$ cat config.mk
export PLATFORM = asap7
export DESIGN_NAME = instr_fetch_unit
export DESIGN_NICKNAME = d
export VERILOG_FILES = /design/src/rtl/instr_fetch_unit.sv
export SDC_FILE = /design/constraint.sdc
export NUM_CORES = 1
export LEC_CHECK = 0
export BUFFER_PORTS_ARGS = -buffer_cell BUFx2_ASAP7_75t_R
export CELL_PAD_IN_SITES_DETAIL_PLACEMENT = 0
export CELL_PAD_IN_SITES_GLOBAL_PLACEMENT = 1
export CORE_MARGIN = 2
export CORE_UTILIZATION = 46
export CORNER = WC
export CTS_CLUSTER_SIZE = 25
export DETAILED_ROUTE_END_ITERATION = 10
export PLACE_DENSITY_LB_ADDON = 0.2
export SLEW_MARGIN = 20
export SYNTH_ARGS = -nofsm -noshare
export SYNTH_HDL_FRONTEND = slang
export SYNTH_SLANG_ARGS = --single-unit
$ cat constraint.sdc
# times in ps, capacitances in fF
create_clock -name clk -period 1080 [get_ports clk]
set_input_delay 162 -clock clk [delete_from_list [all_inputs] [get_ports clk]]
set_output_delay 162 -clock clk [all_outputs]
set_load 2 [all_outputs]
$ cat src/rtl/instr_fetch_unit.sv
// rtl/instr_fetch_unit.sv - instruction fetch stage: PC owner, single-outstanding imem fetch, output register
//
// Purpose
//   Owns the architectural PC and issues one instruction-memory request at a
//   time. The returned word is held in an output register with a valid/ready
//   handshake toward decode. Branch/jump redirects retarget the PC and squash
//   any fetch that is still in flight.
//
// Ports
//   clk, rst_n                       clock, asynchronous active-low reset
//   imem_req_valid/ready/addr        fetch request (addr = pc)
//   imem_resp_valid/data/err         fetch response, one per accepted request
//   redirect_valid/redirect_pc       taken branch/jump, one-cycle pulse
//   inst_valid/inst_ready            output handshake toward decode
//   inst, inst_pc                    held instruction word and its PC
//   inst_opcode/funct3/funct7        slices of inst
//   fetch_fault                      sticky fault flag (access fault or misaligned redirect)
//
// Optional feature (macro FETCH_PERF_CNT_EN)
//   Adds perf_fetched / perf_squashed 64-bit saturating counters.

module instr_fetch_unit #(
    parameter int              XLEN     = 64,
    parameter logic [XLEN-1:0] RESET_PC = 64'h0000_0000_8000_0000
) (
    input  logic            clk,
    input  logic            rst_n,
    output logic            imem_req_valid,
    input  logic            imem_req_ready,
    output logic [XLEN-1:0] imem_req_addr,
    input  logic            imem_resp_valid,
    input  logic [31:0]     imem_resp_data,
    input  logic            imem_resp_err,
    input  logic            redirect_valid,
    input  logic [XLEN-1:0] redirect_pc,
    output logic            inst_valid,
    input  logic            inst_ready,
    output logic [31:0]     inst,
    output logic [XLEN-1:0] inst_pc,
    output logic [6:0]      inst_opcode,
    output logic [2:0]      inst_funct3,
    output logic [6:0]      inst_funct7,
    output logic            fetch_fault
`ifdef FETCH_PERF_CNT_EN
    ,
    output logic [63:0]     perf_fetched,
    output logic [63:0]     perf_squashed
`endif
);

    localparam logic [31:0] NOP = 32'h0000_0013;

    typedef enum logic [1:0] {
        S_REQ   = 2'd0,
        S_WAIT  = 2'd1,
        S_HOLD  = 2'd2,
        S_FAULT = 2'd3
    } state_t;

    state_t          state, state_next;
    logic [XLEN-1:0] pc, pc_next;
    logic            drop, drop_next;
    logic            inst_valid_next;
    logic            fault_next;
    logic            inst_load;
    logic            req_fire;

    assign imem_req_valid = (state == S_REQ);
    assign imem_req_addr  = pc;
    assign req_fire       = imem_req_valid && imem_req_ready;

    assign inst_opcode = inst[6:0];
    assign inst_funct3 = inst[14:12];
    assign inst_funct7 = inst[31:25];

    always_ff @(posedge clk or negedge rst_n) begin
        if (!rst_n) begin
            state       <= S_REQ;
            pc          <= RESET_PC;
            drop        <= 1'b0;
            inst_valid  <= 1'b0;
            fetch_fault <= 1'b0;
            inst        <= NOP;
            inst_pc     <= '0;
        end else begin
            state       <= state_next;
            pc          <= pc_next;
            drop        <= drop_next;
            inst_valid  <= inst_valid_next;
            fetch_fault <= fault_next;
            if (inst_load) begin
                inst    <= imem_resp_data;
                inst_pc <= pc;
            end
        end
    end

    always_comb begin
        state_next      = state;
        pc_next         = pc;
        drop_next       = drop;
        inst_valid_next = inst_valid;
        fault_next      = fetch_fault;
        inst_load       = 1'b0;

        case (state)
            S_REQ: begin
                if (imem_req_ready) begin
                    state_next = S_WAIT;
                end
            end
            S_WAIT: begin
                if (imem_resp_valid) begin
                    if (drop) begin
                        drop_next  = 1'b0;
                        state_next = S_REQ;
                    end else if (imem_resp_err) begin
                        fault_next = 1'b1;
                        state_next = S_FAULT;
                    end else begin
                        inst_load       = 1'b1;
                        inst_valid_next = 1'b1;
                        state_next      = S_HOLD;
                    end
                end
            end
            S_HOLD: begin
                if (inst_ready) begin
                    inst_valid_next = 1'b0;
                    pc_next         = pc + XLEN'(4);
                    state_next      = S_REQ;
                end
            end
            S_FAULT: begin
                // A fetch squashed by a misaligned redirect may still answer here.
                if (imem_resp_valid && drop) begin
                    drop_next = 1'b0;
                end
            end
            default: state_next = S_REQ;
        endcase

        // Redirect overrides everything above. Any request still outstanding
        // after this edge belongs to the old path and must be dropped.
        if (redirect_valid) begin
            pc_next         = redirect_pc;
            inst_load       = 1'b0;
            inst_valid_next = 1'b0;
            drop_next       = req_fire || (((state == S_WAIT) || drop) && !imem_resp_valid);
            if (redirect_pc[1:0] != 2'b00) begin
                fault_next = 1'b1;
                state_next = S_FAULT;
            end else begin
                fault_next = 1'b0;
                // A stale fetch still pending (including one left over from a
                // misaligned redirect out of FAULT) is absorbed in WAIT before
                // the new path issues, keeping at most one request outstanding.
                state_next = drop_next ? S_WAIT : S_REQ;
            end
        end
    end

`ifdef FETCH_PERF_CNT_EN
    logic count_fetch;
    logic count_squash;

    assign count_fetch  = inst_valid && inst_ready && !redirect_valid;
    assign count_squash = (redirect_valid && (state == S_HOLD)) ||
                          (imem_resp_valid && (drop || (redirect_valid && (state == S_WAIT))));

    always_ff @(posedge clk or negedge rst_n) begin
        if (!rst_n) begin
            perf_fetched  <= '0;
            perf_squashed <= '0;
        end else begin
            if (count_fetch && (perf_fetched != '1)) begin
                perf_fetched <= perf_fetched + 64'd1;
            end
            if (count_squash && (perf_squashed != '1)) begin
                perf_squashed <= perf_squashed + 64'd1;
            end
        end
    end
`endif

endmodule

==> results by group <==
STA
  • Worst relative slew slack: 0.207
  • Final hold vios: 0
  • FMAX: 1520 MHz
  • Worst slew pin tran: 254 ps
  • Tcrit/Tclk final: 0.607
  • # setup viols final: 0
  • Final Slew Violations: 0
  • Final setup TNS: 0 ps
  • Fin Clk Skew: 12.5 ps
  • Fin crit period: 656 ps
  • Unrepaired setup endpoints after global routing: no

Placement
  • Final GP Congestion: 0.590
  • Port buffer count: 282
  • Hpwl dp: 3210 um

Critical path
  • CP endpoint kind: flop
  • Slowest CP cell: DFFASRHQNx1
  • CP cell instances: INVx1 > AND4x1 > AND3x1 > BUFx5 > OA21x2
  • Crit-path max FO: 70
  • Worst Path Required: 1179 ps
  • R2r worst-path depth: 5
  • R2R Setup Slk: 424 ps
  • Worst setup SP type: flop
  • CP endpoint: inst_pc[34]
  • Data arrival, critical path: 754 ps
  • Critical path class: reg2reg
  • R2r startpoint: state[0]
  • Reg2reg end: inst_pc[34]
  • Max stage delay on crit path: 136 ps
  • CP startpoint: state[0]

Floorplanning
  • Core area: 302 um2
  • Die Width: 21.6 um
  • Die Area: 466 um2
  • Die height: 21.6 um
  • Initial Utilization: 0.470
  • Io pins: 283
  • # rows: 64

Clock network
  • Latest clock arrival within the worst-skew pair: 133 ps
  • Htree depth: 4
  • CTS tree: done
  • Reg clk slew, reported paths: 28 ps
  • Clock buffer depth: 2
  • Post-cts resize count: 0
  • Root buf cell: BUFx4
  • TritonCTS Buffers: 17
  • Postcts setup bufs: 0
  • CTS Hold Buffers Added: 0
  • Clk sinks: 165

Route
  • DR vias: 11300
  • DR WL M3: 1860 um
  • Via density: 7.25
  • M4 routed wirelength: 534 um
  • DR iter-0 viols: 252
  • DRT Wirelength: 4180 um
  • Routed length on M2: 1560 um
  • Drt wl/cell: 2.68 um
  • Drt first pass iters: 4
  • DR DRC count: 0
  • Post-DRT Antenna Nets: 0

Synth
  • Post-synthesis sequential area ratio: 0.440
  • Top post-synthesis cells by area: DFFASRHQNx1, INVx1, OA21x2
  • Ys async rst share: 1.00
  • Count leader, synth: INVx1
  • Syn avg cell area: 0.137 um2
  • Synth area leader: DFFASRHQNx1
  • Yosys warnings: 1
  • Syn Inst Count: 1038
  • Distinct cells, synth: 40
  • Post-Syn Area: 142 um2
  • Synth top cells by count: INVx1, DFFASRHQNx1, BUFx2
  • Synth top area share: 0.440
  • Post-synthesis register bit count: 165
  • Most used DFF post-synth: DFFASRHQNx1

Layout
  • Fillers: 1748
  • Final net count: 1519
  • Post-Route Utilization: 0.571
  • Share of layout cells above drive strength 1: 0.393
  • Area growth syn-to-layout: 21.4%
  • Number of diodes: 0

Run
  • Max-Cap Viols: 0

Status
  • Status: finished clean

Global routing
  • Pin count of the biggest net entering global routing: 71
  • GRT overflow: 0
  • GRT Total Usage: 0.105
  • First-pass GRT wire length: 6010 um
  • Vias in the first global route: 9936

Pwr
  • Pwr/cell area: 3320 nW/um2
  • P_leak: 1560 nW
  • Tot Pwr: 574 uW
  • Maximum vdd drop: 922 uV

Worst hold path
  • Hold Crit Class: in2async
metal layers:
metal	GRT usage	vias to the layer above
M1	-	4036
M2	0.238	6226
M3	0.196	834
M4	0.0482	187
M5	0.0329	2
M6	0	0
M7	0	-
worst min-delay path by stage:
stage,endpoint,slack [ps],cells after the start
detailed placement,inst[19],102,2
global route,inst_pc[31],41,1
finish,inst_pc[31],42,1
CTS,fetch_fault,52,1
global placement,inst[17],102,2
floorplan,inst_pc[0],100,2
power breakdown:
part	leakage [nW]	switching (mW)	internal (mW)
sequential	393	0.0259	0.200
combinational	1070	0.118	0.107
clock	97.4	0.0611	0.0602
total	1560	0.205	0.367
critical path: cells and delay by family (launching register included):
kind / cells / cell delay (ps)
DFF: 1 / 136
and+or+nand+nor: 2 / 184
AOI/OAI and AO/OA: 1 / 71
buffers and inverters: 2 / 173
cell families after synthesis:
group                     synth area share
other                             0.000308
and+or+nand+nor                      0.236
buffers and inverters                0.108
AOI/OAI and AO/OA                    0.205
DFF                                  0.440
xor gates and xnor gates            0.0113
flip-flops by register name, summed over array words and instances (netlist names):
signal / count
drop: 1
fetch_fault: 1
imem_req_addr: 64
inst: 32
inst_pc: 64
inst_valid: 1
state: 2
metrics by stage:
stage	instance area, um2	setup WS (ps)	std cells	hold slack (ps)
2_1_floorplan	149	573	1202	100
3_3_place_gp	167	388	1525	102
3_5_place_dp	167	381	1525	102
4_1_cts	173	450	1557	51.8
5_1_grt	173	409	1557	41.3
6_report	173	424	1557	41.5
final cells by class:
cell class,instances,area (um2),share of cell area
multi-input cells,599,64.4,0.373
repair buffers,291,21.5,0.124
well taps,128,3.73,0.0216
flip-flops and latches,165,62.5,0.362
inverters,177,7.79,0.0451
clock buffers,18,3.54,0.0205
clock inverters,14,2.07,0.0120
tie cells,165,7.22,0.0418
cell usage in the layout, fill, tap and decap left out, drive strengths merged, types with 14 or more instances in the layout:
master	Yosys	final
NOR2	27	27
OR3	59	59
AO21	72	72
INV	177	188
OR5	19	19
NAND2	72	72
BUF	96	309
OR4	54	54
OA21	75	75
DFFASRHQN	165	165
OA211	14	14
TIEHI	1	165
AND2	66	66
AO31	24	24
OR2	22	22
Note: power is estimated with default switching activity, not from simulation.
